## src/rtl/dca_cmd_issuer.sv

```systemverilog
// Command issuer behind the DCA mask scheduler: tracks (row, col), queues A/B issue
// strobes as {kind,row,col} commands and throttles the scheduler so nothing is lost.
module dca_cmd_issuer #(
  parameter int ROW_COUNT       = 8,
  parameter int COL_POSITIONS   = 9,
  parameter int ROW_INDEX_WIDTH = 3,
  parameter int COL_INDEX_WIDTH = 4,
  parameter int FIFO_DEPTH      = 4
) (
  input  logic                       i_clk,
  input  logic                       i_rstnn,
  input  logic                       i_init,
  input  logic                       i_col_step,
  input  logic                       i_row_step,
  input  logic                       i_issue_a,
  input  logic                       i_issue_b,
  input  logic                       i_frame_done,
  output logic                       o_sched_enable,
  output logic                       o_cmd_valid,
  input  logic                       i_cmd_ready,
  output logic                       o_cmd_kind,
  output logic [ROW_INDEX_WIDTH-1:0] o_cmd_row,
  output logic [COL_INDEX_WIDTH-1:0] o_cmd_col,
  output logic                       o_busy,
  output logic                       o_done
);

  localparam int ENTRY_W = 1 + ROW_INDEX_WIDTH + COL_INDEX_WIDTH;
  localparam int PTR_W   = (FIFO_DEPTH > 2) ? $clog2(FIFO_DEPTH) : 1;
  localparam int CNT_W   = $clog2(FIFO_DEPTH + 1);

  function automatic logic [PTR_W-1:0] ptr_inc(input logic [PTR_W-1:0] p);
    if (p == PTR_W'(FIFO_DEPTH - 1)) begin
      ptr_inc = '0;
    end else begin
      ptr_inc = p + PTR_W'(1);
    end
  endfunction

  logic [ROW_INDEX_WIDTH-1:0] r_row;
  logic [COL_INDEX_WIDTH-1:0] r_col;
  logic [ENTRY_W-1:0]         r_mem [FIFO_DEPTH];
  logic [PTR_W-1:0]           r_wr_ptr;
  logic [PTR_W-1:0]           r_rd_ptr;
  logic [CNT_W-1:0]           r_count;
  logic                       r_done_pending;
  logic                       r_done;

  logic                       w_en;
  logic                       w_start;
  logic                       w_push_a;
  logic                       w_push_b;
  logic                       w_pop;
  logic [ENTRY_W-1:0]         w_entry_a;
  logic [ENTRY_W-1:0]         w_entry_b;
  logic [PTR_W-1:0]           w_wr_ptr_b;
  logic [PTR_W-1:0]           w_wr_ptr_nxt;
  logic [CNT_W-1:0]           w_count_nxt;
  logic                       w_dp_pre;
  logic                       w_done_nxt;
  logic [ROW_INDEX_WIDTH-1:0] w_row_nxt;
  logic [COL_INDEX_WIDTH-1:0] w_col_nxt;

  // Strobe qualification, queue bookkeeping and done detection
  always_comb begin
    w_en         = (r_count <= CNT_W'(FIFO_DEPTH - 2));
    w_start      = w_en & i_init;
    w_push_a     = w_en & ~i_init & i_issue_a;
    w_push_b     = w_en & ~i_init & i_issue_b;
    w_pop        = (r_count != '0) & i_cmd_ready;
    w_entry_a    = {1'b0, r_row, r_col};
    // B refers to the previous column; col 0 wraps modulo 2^COL_INDEX_WIDTH on purpose
    w_entry_b    = {1'b1, r_row, r_col - COL_INDEX_WIDTH'(1)};
    w_wr_ptr_b   = w_push_a ? ptr_inc(r_wr_ptr) : r_wr_ptr;
    w_wr_ptr_nxt = w_push_b ? ptr_inc(w_wr_ptr_b) : w_wr_ptr_b;
    w_count_nxt  = r_count + CNT_W'(w_push_a) + CNT_W'(w_push_b) - CNT_W'(w_pop);
    if (w_start) begin
      w_dp_pre = 1'b0;
    end else if (w_en & i_frame_done) begin
      w_dp_pre = 1'b1;
    end else begin
      w_dp_pre = r_done_pending;
    end
    // an empty next-state count implies no push this cycle
    w_done_nxt = w_dp_pre & (w_count_nxt == '0);
  end

  // Next position: init beats row_step beats col_step
  always_comb begin
    w_row_nxt = r_row;
    w_col_nxt = r_col;
    if (w_start) begin
      w_row_nxt = '0;
      w_col_nxt = '0;
    end else if (w_en & i_row_step) begin
      w_col_nxt = '0;
      if (r_row == ROW_INDEX_WIDTH'(ROW_COUNT - 1)) begin
        w_row_nxt = '0;
      end else begin
        w_row_nxt = r_row + ROW_INDEX_WIDTH'(1);
      end
    end else if (w_en & i_col_step) begin
      if (r_col == COL_INDEX_WIDTH'(COL_POSITIONS - 1)) begin
        w_col_nxt = '0;
      end else begin
        w_col_nxt = r_col + COL_INDEX_WIDTH'(1);
      end
    end else begin
      w_row_nxt = r_row;
      w_col_nxt = r_col;
    end
  end

  // State registers: position, queue pointers/count and done tracking
  always_ff @(posedge i_clk or negedge i_rstnn) begin
    if (!i_rstnn) begin
      r_row          <= '0;
      r_col          <= '0;
      r_wr_ptr       <= '0;
      r_rd_ptr       <= '0;
      r_count        <= '0;
      r_done_pending <= 1'b0;
      r_done         <= 1'b0;
    end else begin
      r_row          <= w_row_nxt;
      r_col          <= w_col_nxt;
      r_wr_ptr       <= w_wr_ptr_nxt;
      r_rd_ptr       <= w_pop ? ptr_inc(r_rd_ptr) : r_rd_ptr;
      r_count        <= w_count_nxt;
      r_done_pending <= w_dp_pre & ~w_done_nxt;
      r_done         <= w_done_nxt;
    end
  end

  // Queue storage: A lands first, B in the following slot
  always_ff @(posedge i_clk or negedge i_rstnn) begin
    if (!i_rstnn) begin
      for (int i = 0; i < FIFO_DEPTH; i++) begin
        r_mem[i] <= '0;
      end
    end else begin
      if (w_push_a) begin
        r_mem[r_wr_ptr] <= w_entry_a;
      end
      if (w_push_b) begin
        r_mem[w_wr_ptr_b] <= w_entry_b;
      end
    end
  end

  assign o_sched_enable = w_en;
  assign o_cmd_valid    = (r_count != '0);
  assign o_cmd_kind     = r_mem[r_rd_ptr][ENTRY_W-1];
  assign o_cmd_row      = r_mem[r_rd_ptr][COL_INDEX_WIDTH +: ROW_INDEX_WIDTH];
  assign o_cmd_col      = r_mem[r_rd_ptr][COL_INDEX_WIDTH-1:0];
  assign o_busy         = r_done_pending | (r_count != '0);
  assign o_done         = r_done;

endmodule

```

## config.mk

```make
export PLATFORM = asap7
export DESIGN_NAME = dca_cmd_issuer
export DESIGN_NICKNAME = d
export VERILOG_FILES = /design/src/rtl/dca_cmd_issuer.sv
export SDC_FILE = /design/constraint.sdc
export NUM_CORES = 1
export LEC_CHECK = 0
export ABC_AREA = 1
export BUFFER_PORTS_ARGS = -buffer_cell BUFx3_ASAP7_75t_R
export CORE_MARGIN = 1.2
export CORE_UTILIZATION = 55
export CORNER = BC
export CTS_CLUSTER_DIAMETER = 50
export CTS_CLUSTER_SIZE = 8
export DETAILED_ROUTE_END_ITERATION = 10
export GPL_ROUTABILITY_DRIVEN = 1
export PLACE_DENSITY = 0.76
export SYNTH_ARGS = -nofsm -noshare
export SYNTH_HDL_FRONTEND = slang
export SYNTH_SLANG_ARGS = --single-unit
```

## constraint.sdc

```tcl
# times in ps, capacitances in fF
create_clock -name i_clk -period 250 [get_ports i_clk]
set_clock_uncertainty 10 [all_clocks]
set_input_delay 50 -clock i_clk [delete_from_list [all_inputs] [get_ports i_clk]]
set_output_delay 50 -clock i_clk [all_outputs]
set_load 5 [all_outputs]
```

==> results of run 1 <==
==> metrics by stage <==
| step | utilization | hold slack, ps | area [um2] |
|---|---|---|---|
| 2_1_floorplan | - | 23.1 | 48.1 |
| 3_3_place_gp | 0.655 | 29.6 | 53.0 |
| 3_5_place_dp | 0.655 | 30.1 | 53.0 |
| 4_1_cts | 0.666 | 12.7 | 53.8 |
| 5_1_grt | 0.671 | 9.30 | 54.2 |
| 6_report | 0.671 | 7.34 | 54.2 |
==> report_power, final <==
group | switching, mW | internal (mW) | total, mW
clock network | 0.0880 | 0.0595 | 0.148
registers | 0.0918 | 0.469 | 0.561
logic | 0.730 | 0.536 | 1.27
total | 0.910 | 1.06 | 1.97
==> cells by family (layout without fill, tap and decap cells) <==
kind of cell | Yosys count | count (layout) | synth area share
and+or+nand+nor | 132 | 132 | 0.291
AOI/OAI and AO/OA | 87 | 87 | 0.193
buffers and inverters | 68 | 113 | 0.0760
DFF | 48 | 48 | 0.395
xor gates and xnor gates | 9 | 9 | 0.0314
adders and majority gates | 3 | 3 | 0.0117
other | 1 | 48 | 0.000951
==> routing by layer <==
layer | track usage | vias to the layer above
M7 | 0 | -
M6 | 0 | 0
M5 | 0.0128 | 0
M4 | 0.0169 | 12
M3 | 0.168 | 173
M2 | 0.196 | 1746
M1 | - | 1221
==> cells in the final DEF (no fill, tap or decap) <==
master       synthesis  final
AND2x2              13     13
AND2x6               1      1
AND3x1               5      5
AO21x1              42     42
AO32x1               1      1
AOI21x1             26     26
BUFx12               0      1
BUFx2                9      6
BUFx3                3     48
BUFx4f               0      2
BUFx6f               0      1
DFFASRHQNx1         48     48
FAx1                 2      2
INVx1               53     51
INVx2                1      3
INVx4                1      1
MAJx2                1      1
NAND2x1             56     56
NAND2x2              2      2
NAND3x1             12     12
NOR2x1              31     31
NOR2x2               4      4
NOR3x1               4      4
NOR3x2               1      1
OA21x2               2      2
OAI21x1             16     16
OR3x1                1      1
OR4x1                1      1
OR4x2                1      1
TIEHIx1              1     48
XOR2x2               9      9
==> sequential cells by signal, indices dropped and copies added, names as in the netlist <==
signal,count
r_row,3
r_mem,32
r_rd_ptr,2
r_col,4
r_wr_ptr,2
r_count,3
o_done,1
r_done_pending,1
==> worst register-to-register path: cells and delay by family, from the launching register on <==
| family | cells | stage delay (ps) |
|---|---|---|
| simple gates | 4 | 71 |
| fa+ha+maj | 2 | 48 |
| flops | 1 | 51 |
| xor+xnor | 1 | 25 |
| buf+inv | 3 | 44 |
==> worst max-delay path by stage <==
stage | from | end | slack, ps | depth (start not counted)
4_1_cts | r_count[0] | o_done | -8 | 10
3_5_place_dp | r_count[0] | o_done | -10 | 10
2_1_floorplan | r_count[0] | o_done | -33 | 9
6_report | r_count[0] | o_done | -9 | 10
5_1_grt | r_count[0] | o_done | -20 | 10
3_3_place_gp | r_count[0] | o_done | 0.8 | 10
==> what timing repair did <==
| item | CTS | global route |
|---|---|---|
| endpoints found under the hold margin | 0 | 0 |
| setup buffers | 1 | 3 |
| pin swaps | 5 | 0 |
| gates cloned | 0 | 1 |
| setup endpoints to repair | 10 | 10 |
| resized for setup | 3 | 5 |
==> layout make-up <==
cell class | instances | area [um2] | share of cell area
clock buffer | 7 | 0.671 | 0.0124
inverter | 55 | 2.49 | 0.0460
multi-input combinational | 231 | 24.3 | 0.448
sequential | 48 | 18.2 | 0.335
tap | 66 | 1.92 | 0.0355
tie | 48 | 2.10 | 0.0387
timing repair buffer | 51 | 4.58 | 0.0844
==> results.md, run 1 <==
- Status: finished with violations
- Failing checks: setup timing
- M2 wire length: 341 um
- Yosys warns: 1
- Highest routed layer: M5
- HPWL Detailed: 647 um
- Crit path max-delay family: simple AND/OR/NAND/NOR gates
- Final WS setup: -9.40 ps
- Sink Count: 48
- Placed cell count: 494
- CTS tree: built
- Count of different cell masters after synthesis: 29
- Die Wd: 11.5 um
- Area growth syn-to-layout: 17.9%
- Crit Path Class: register to register
- Share of post-route cells with drive strength above 1: 0.218
- Tot Pwr: 1.97 mW
- Nets: 451
- Num CTS Buffers: 5
- R2r setup slk: -9 ps
- Grt ovf: 0
- Avg Cell Area, Syn: between 0.1 and 0.15 um2
- Synth area leader: DFFASRHQNx1
- Worst-path clk slew: roughly 30 ps
- CP Cell Sequence: INVx1, OR3x1, AND2x2, XOR2x2, FAx1, INVx1, FAx1, BUFx3, NOR3x1, AND3x1
- Fin crit period: 259 ps
- Max_cap viols: 0
- Most used DFF post-synth: DFFASRHQNx1
- Final critical-path share of the clock period: 1.04
- Vias: around 3.2k
- Largest net degree at the start of global routing: 49
- # diodes: 0
- Area contributors post-synth: DFFASRHQNx1, NAND2x1, AO21x1
- Wire length of the first global-routing pass: roughly 1400 um
- Post-route setup TNS: -9.40 ps
- Starting Density: 0.569
- H-tree depth: 2
- Sequential area share after synthesis: 0.395
- Routed wire length: about 880 um
- CTS Buffer Depth: 2
- Fmax: 3.86 GHz
- Mapped Area: 46.0 um2
- Post-DRT Antenna Nets: 0
- Layout Cells excl Fill: 506
- CP Launch Type: register
- Hold_buf cts: 0
- Number of port buffers: 20
- Rel. slew slack: 0.642
- Die height: 11.5 um
- Clk Latency, worst-skew pair: 41 ps
- Pre-CTS WS: -9.83 ps
- CP required: 270 ps
- Setup violation total in the final timing report: 1
- Wirelength per Cell: 1.74 um
- FILL cells: 469
- Fin. max-slew vios: 0
- Synth Instances: roughly 350
- Lkg Pwr: 28.1 nW
- CORE AREA: slightly above 80 um2
- DIE AREA: 133 um2
- Async S/R FF share, synth: 1.00
- Cell Pwr Density: roughly 36,000 nW/um2
- Hold Crit Class: input port to async pin
- 1st-iter DRT viols: between 40 and 50
- 1st-pass router iterations: 2
- Worst R2R End: o_done
- Worst-path fanout max: 3
- Synthesized flop and latch total: 48
- Slowest stage delay, CP: 51 ps
- Worst r2r path cells: 10
- Crit path capture type: register
- Slowest CP cell: DFFASRHQNx1
- Rows: 33
- DR vias/cell: 6.23
- Top-count cell post-synth: NAND2x1
- Vias in the first global route: a little under 3k
- Final Hold Viols: 0
- GPL Wtd Cong: 0.570
- Max IR drop VDD: 9.25 mV
- Total global-route track usage: 0.0810
- Worst Max-Slew Pin Slew: 115 ps
- M4 wire len: around 76 um
- WP data arrival: 280 ps
- Yosys top cell area share: 0.395
- R2R Path Start: r_count[0]
- Synth cell count leaders: NAND2x1, INVx1, DFFASRHQNx1, AO21x1, NOR2x1
- I/O pins: 21
- RSZ-0062 raised after global routing: yes
- Root buf cell: BUFx2
- CP Buf/Inv Count: 3
- DRC Markers: 0
- M3 WL: 448 um
(Power assumes the default switching activity.)
==> run 2, diff against run 1 <==
--- a/config.mk
+++ b/config.mk
@@ -6,9 +6,11 @@
 export NUM_CORES = 1
 export LEC_CHECK = 0
 export ABC_AREA = 1
-export BUFFER_PORTS_ARGS = -buffer_cell BUFx3_ASAP7_75t_R
+export BUFFER_PORTS_ARGS = -buffer_cell BUFx4_ASAP7_75t_R
+export CELL_PAD_IN_SITES_DETAIL_PLACEMENT = 1
+export CELL_PAD_IN_SITES_GLOBAL_PLACEMENT = 1
 export CORE_MARGIN = 1.2
-export CORE_UTILIZATION = 55
+export CORE_UTILIZATION = 44
 export CORNER = BC
 export CTS_CLUSTER_DIAMETER = 50
 export CTS_CLUSTER_SIZE = 8
==> run 2 against run 1 <==
Effect of this change: the flow finishes with violations (hold timing, setup timing); clock-buffer cell count up 1; total power is 7.4% higher; via count rose by 1.7%; cell area is 3.3% higher; clock power grew 32%; die area grew 20%; global-route usage down 0.57 points; worst setup slack better by 1.6 ps; largest power group unchanged; non-clock buffer count increased by 4.
==> results.md, run 2 (same netlist as run 1, synthesis figures left out) <==
- I/O pins: 21 (unchanged)
- Util after Layout: 0.553 (was 0.671)
- Clk Latency, worst-skew pair: 43 ps (was 41 ps)
- 1st-iter DRT viols: 50 (was 44)
- Setup violation total in the final timing report: 2 (was 1)
- HPWL Detailed: 730 um (was 647 um)
- Wire length of the first global-routing pass: 1550 um (was 1410 um)
- Sink Count: 48 (unchanged)
- Largest net degree at the start of global routing: 49 (unchanged)
- Rows: 37 (was 33)
- WP data arrival: 280 ps (about the same)
- Max_cap viols: 0 (unchanged)
- Routed wire length: 973 um (was 878 um)
- Fmax: 3.88 GHz (was 3.86 GHz)
- Most common cell after layout, fill and taps aside: NAND2x1 (unchanged)
- Tot Pwr: 2.12 mW (was 1.97 mW)
- Starting Density: 0.454 (was 0.569)
- Biggest regs: r_mem: 32 flops, r_col: 4 flops (unchanged)
- Status: finished with violations (unchanged)
- Slowest stage delay, CP: 53 ps (was 51 ps)
- CTS tree: built (unchanged)
- Crit Path Class: register to register (unchanged)
- Most frequent cells in the layout: NAND2x1, INVx1, DFFASRHQNx1, TIEHIx1, AO21x1 (was NAND2x1, INVx1, BUFx3, DFFASRHQNx1, TIEHIx1)
- Hold Crit Class: input port to async pin (unchanged)
- Wirelength per Cell: 1.87 um (was 1.74 um)
- Num CTS Buffers: 5 (unchanged)
- DIE AREA: 159 um2 (was 133 um2)
- Worst Max-Slew Pin Slew: 114 ps (was 115 ps)
- Failing checks: hold timing, setup timing (was setup timing)
- Vias: 3,207 (was 3,152)
- Max reg flops: 32 (unchanged)
- CP Cell Sequence: INVx1, OR3x1, AND2x2, XOR2x2, FAx1, INVx1, FAx1, BUFx3, NOR3x1, AND3x1 (unchanged)
- CTS Buffer Depth: 2 (unchanged)
- RSZ-0062 raised after global routing: yes (unchanged)
- H-tree depth: 2 (unchanged)
- CORE AREA: 101 um2 (was 80.8 um2)
- CP required: 272 ps (was 270 ps)
- Reg with most FFs: r_mem (unchanged)
- Vias in the first global route: 3,098 (was 2,944)
- Final Hold Viols: 1 (was 0)
- Lkg Pwr: 29.7 nW (was 28.1 nW)
- Grt ovf: 0 (unchanged)
- Fin. max-slew vios: 0 (unchanged)
- Total global-route track usage: 0.0753 (was 0.0810)
- Fin crit period: 258 ps (was 259 ps)
- Worst-path clk slew: 33 ps (was 30 ps)
- Cell Pwr Density: 37,800 nW/um2 (was 36,400 nW/um2)
- R2R Path Start: r_count[0] (unchanged)
- Hold WS: -0.215 ps (was 7.34 ps)
- Nets: 455 (was 451)
- Crit path capture type: register (unchanged)
- Final WS setup: -7.79 ps (was -9.40 ps)
- Root buf cell: BUFx2 (unchanged)
- Slowest CP cell: DFFASRHQNx1 (unchanged)
- Post-route setup TNS: -14.3 ps (was -9.40 ps)
- Worst R2R End: o_done (unchanged)
- Die height: 12.6 um (was 11.5 um)
- DR vias/cell: 6.18 (was 6.23)
- R2r setup slk: -8 ps (was -9 ps)
- DRC Markers: 0 (unchanged)
- Share of post-route cells with drive strength above 1: 0.227 (was 0.218)
- GPL Wtd Cong: 0.551 (was 0.570)
- CP Launch Type: register (unchanged)
- 1st-pass router iterations: 4 (was 2)
- Rel. slew slack: 0.642 (about the same)
- Number of port buffers: 20 (unchanged)
- Final critical-path share of the clock period: 1.03 (was 1.04)
- Area growth syn-to-layout: 21.8% (was 17.9%)
- Post-DRT Antenna Nets: 0 (unchanged)
- # diodes: 0 (unchanged)
- Hold_buf cts: 0 (unchanged)
- Die Wd: 12.6 um (was 11.5 um)
- Max IR drop VDD: 12.5 mV (was 9.25 mV)
- Worst-path fanout max: 3 (unchanged)
- Worst r2r path cells: 10 (unchanged)
-- run 2: cell count changes in the layout (fill, tap and decap cells not counted) --
| cell | previous run | this run |
|---|---|---|
| BUFx12 | 1 | 2 |
| BUFx2 | 6 | 5 |
| BUFx3 | 48 | 29 |
| BUFx4 | 0 | 11 |
| BUFx4f | 2 | 1 |
| BUFx6f | 1 | 14 |
| BUFx8 | 0 | 1 |
-- run 2: final cells by class --
cell class                      instances  area, um2
Fill cell                             764       45.4
Multi-Input combinational cell        231       24.3
Sequential cell                        48       18.2
Timing Repair Buffer                   55       5.82
Inverter                               55       2.49
Tap cell                               74       2.16
Tie cell                               48       2.10
Clock buffer                            8       1.01
-- run 2: stage by stage --
step           cells  instance area, um2  hold slack (ps)  setup slack [ps]
2_1_floorplan    395                48.1             23.1             -32.6
3_3_place_gp     501                53.5             30.3             0.149
3_5_place_dp     501                53.5             31.1             -9.11
4_1_cts          513                54.9             7.31             -9.48
5_1_grt          519                56.0            0.791             -18.6
6_report         519                56.0           -0.215             -7.79
-- run 2: worst max-delay path by stage --
stage / start / to / slack (ps) / cells after the start
3_3_place_gp: r_count[0] / o_done / 0.1 / 10
4_1_cts: r_count[0] / o_done / -9 / 10
5_1_grt: r_count[0] / o_done / -19 / 10
2_1_floorplan: r_count[0] / o_done / -33 / 9
3_5_place_dp: r_count[0] / o_done / -9 / 10
6_report: r_count[0] / o_done / -8 / 10
-- run 2: what timing repair did --
| action | CTS | global route |
|---|---|---|
| resized for setup | 4 | 23 |
| setup buffers | 4 | 5 |
| endpoints found under the setup margin | 10 | 10 |
| cloned | 0 | 1 |
| pin swaps | 5 | 3 |
-- run 2: power by group --
group	switching, mW	leakage (nW)	internal, mW	total, mW
clock	0.0951	0.826	0.0998	0.195
sequential	0.0915	5.42	0.469	0.560
combinational	0.751	23.4	0.615	1.37
-- run 2: layer usage --
layer  routed length, um  global-route usage  vias to the layer above
M2                   390               0.171                     1832
M4                    67              0.0174                       15
M7                     0                   0                        -
M3                   501               0.161                      130
M6                     0                   0                        0
M1                     -                   -                     1230
M5                    15              0.0134                        0
-- run 2: worst max-delay path, delay by kind of cell (launching register included) --
kind                     cells  cell delay (ps)
XOR/XNOR                     1               21
adder cells (fa/ha/maj)      2               49
buffers and inverters        3               43
flip-flops                   1               53
AND/OR/NAND/NOR              4               70
==> run 3, diff against run 2 <==
--- a/config.mk
+++ b/config.mk
@@ -9,7 +9,7 @@
 export BUFFER_PORTS_ARGS = -buffer_cell BUFx4_ASAP7_75t_R
 export CELL_PAD_IN_SITES_DETAIL_PLACEMENT = 1
 export CELL_PAD_IN_SITES_GLOBAL_PLACEMENT = 1
-export CORE_MARGIN = 1.2
+export CORE_MARGIN = 1
 export CORE_UTILIZATION = 44
 export CORNER = BC
 export CTS_CLUSTER_DIAMETER = 50
==> run 3 against run 2 <==
Effect of this change: the flow finishes with violations (setup timing); clock-buffer cell count did not move; via count fell by 1.1%; sequential share of layout area rose by 0.15 points.
==> results.md, run 3 (same netlist as run 1, synthesis figures left out) <==
- Status: finished with violations (unchanged)
- Failing checks: setup timing (was hold timing, setup timing)
- GPL Wtd Cong: 0.530 (was 0.551)
- Fin. max-slew vios: 0 (unchanged)
- Final critical-path share of the clock period: 1.02 (was 1.03)
- Die Wd: 12.2 um (was 12.6 um)
- Root buf cell: BUFx2 (unchanged)
- Lkg Pwr: 29.2 nW (was 29.7 nW)
- I/O pins: 21 (unchanged)
- Area growth syn-to-layout: 21.2% (was 21.8%)
- Worst Max-Slew Pin Slew: 101 ps (was 114 ps)
- Hold Crit Class: input port to async pin (unchanged)
- Pre-CTS WS: -4.41 ps (was -9.11 ps)
- Clk Latency, worst-skew pair: 42 ps (was 43 ps)
- 1st-iter DRT viols: 50 (unchanged)
- Routed wire length: 974 um (was 973 um)
- DRC Markers: 0 (unchanged)
- Grt ovf: 0 (unchanged)
- CTS Buffer Depth: 2 (unchanged)
- Max IR drop VDD: 9.31 mV (was 12.5 mV)
- Setup violation total in the final timing report: 1 (was 2)
- R2R Path Start: r_count[0] (unchanged)
- DR vias/cell: 6.11 (was 6.18)
- Die height: 12.2 um (was 12.6 um)
- H-tree depth: 2 (unchanged)
- Max reg flops: 32 (unchanged)
- CP Launch Type: register (unchanged)
- Total global-route track usage: 0.0823 (was 0.0753)
- Largest net degree at the start of global routing: 49 (unchanged)
- Final Cell Area: 55.8 um2 (was 56.0 um2)
- Fmax: 3.92 GHz (was 3.88 GHz)
- Most common cell after layout, fill and taps aside: NAND2x1 (unchanged)
- CORE AREA: 101 um2 (unchanged)
- 1st-pass router iterations: 3 (was 4)
- Crit Path Class: register to register (unchanged)
- Number of port buffers: 20 (unchanged)
- Reg with most FFs: r_mem (unchanged)
- Crit path capture type: register (unchanged)
- Worst-path fanout max: 3 (unchanged)
- HPWL Detailed: 723 um (was 730 um)
- Post-DRT Antenna Nets: 0 (unchanged)
- Worst-path clk slew: 31 ps (was 33 ps)
- CTS tree: built (unchanged)
- Fin crit period: 255 ps (was 258 ps)
- Num CTS Buffers: 5 (unchanged)
- Final WS setup: -5.32 ps (was -7.79 ps)
- Nets: 455 (unchanged)
- Wire length of the first global-routing pass: 1570 um (was 1550 um)
- Hold WS: 9.44 ps (was -0.215 ps)
- Cell Pwr Density: 37,500 nW/um2 (was 37,800 nW/um2)
- Vias in the first global route: 3,121 (was 3,098)
- Starting Density: 0.454 (unchanged)
- Rel. slew slack: 0.684 (was 0.642)
- WP data arrival: 275 ps (was 280 ps)
- Sink Count: 48 (unchanged)
- DIE AREA: 149 um2 (was 159 um2)
- Final Hold Viols: 0 (was 1)
- R2r setup slk: -5 ps (was -8 ps)
- Placed cell area: 53.6 um2 (was 53.5 um2)
- Share of post-route cells with drive strength above 1: 0.229 (was 0.227)
- Rows: 37 (unchanged)
- Max_cap viols: 0 (unchanged)
- Vias: 3,172 (was 3,207)
- Wirelength per Cell: 1.88 um (was 1.87 um)
- # diodes: 0 (unchanged)
- Biggest regs: r_mem: 32 flops, r_col: 4 flops (unchanged)
- RSZ-0062 raised after global routing: yes (unchanged)
- Most frequent cells in the layout: NAND2x1, INVx1, DFFASRHQNx1, TIEHIx1, AO21x1 (unchanged)
- CP required: 270 ps (was 272 ps)
- Setup crit start: r_count[0] (unchanged)
run 3: worst paths after layout:
path                          endpoint  cells past startpoint
setup / recovery                o_done                     10
hold / removal                r_col[3]                      1
max in group asynchronous  r_rd_ptr[0]                      1
setup reg to reg                o_done                     10
hold reg to reg              r_mem[15]                      1
min in group i_clk            r_col[1]                      4
run 3: cell type report:
type,instances,area (um2)
Tie cell,48,2.10
Sequential cell,48,18.2
Clock buffer,8,0.685
Inverter,55,2.49
Fill cell,753,45.6
Tap cell,74,2.16
Timing Repair Buffer,55,5.74
Multi-Input combinational cell,231,24.4
run 3: report_power, final:
part,switching (mW),internal [mW]
clock network,0.0936,0.0554
logic,0.766,0.618
registers,0.0883,0.469
run 3: worst max-delay path: stages (launching register included):
cell	delay [ps]
DFFASRHQNx1	53
INVx1	11
OR3x1	24
AND2x2	17
XOR2x2	25
FAx1	13
INVx1	12
FAx1	30
BUFx3	19
NOR3x2	9
AND3x1	18
run 3: metrics by stage:
step | TNS (ps) | power [mW] | utilization | std cells
after floorplan | -60.0 | 1.55 | - | 395
after global routing | -25.2 | 2.17 | 0.550 | 519
after detailed placement | -4.41 | 1.83 | 0.528 | 503
after CTS | -5.64 | 2.01 | 0.539 | 514
after global placement | -1.54 | 1.81 | 0.528 | 503
final | -5.32 | 2.09 | 0.550 | 519
run 3: metal layers:
| metal | global-route usage | wire length (um) | up-vias |
|---|---|---|---|
| M2 | 0.190 | 403 | 1806 |
| M3 | 0.176 | 499 | 126 |
| M6 | 0 | 0 | 0 |
| M5 | 0.0144 | 11 | 0 |
| M4 | 0.0187 | 60 | 11 |
| M1 | - | - | 1229 |
| M7 | 0 | 0 | - |
run 3: repair_timing:
action | 4_1_cts | 5_1_grt
resized for setup | 2 | 23
pin swaps | 7 | 11
gates cloned | 0 | 1
hold buffers | 0 | 0
setup endpoints to repair | 3 | 10
setup buffers | 3 | 4
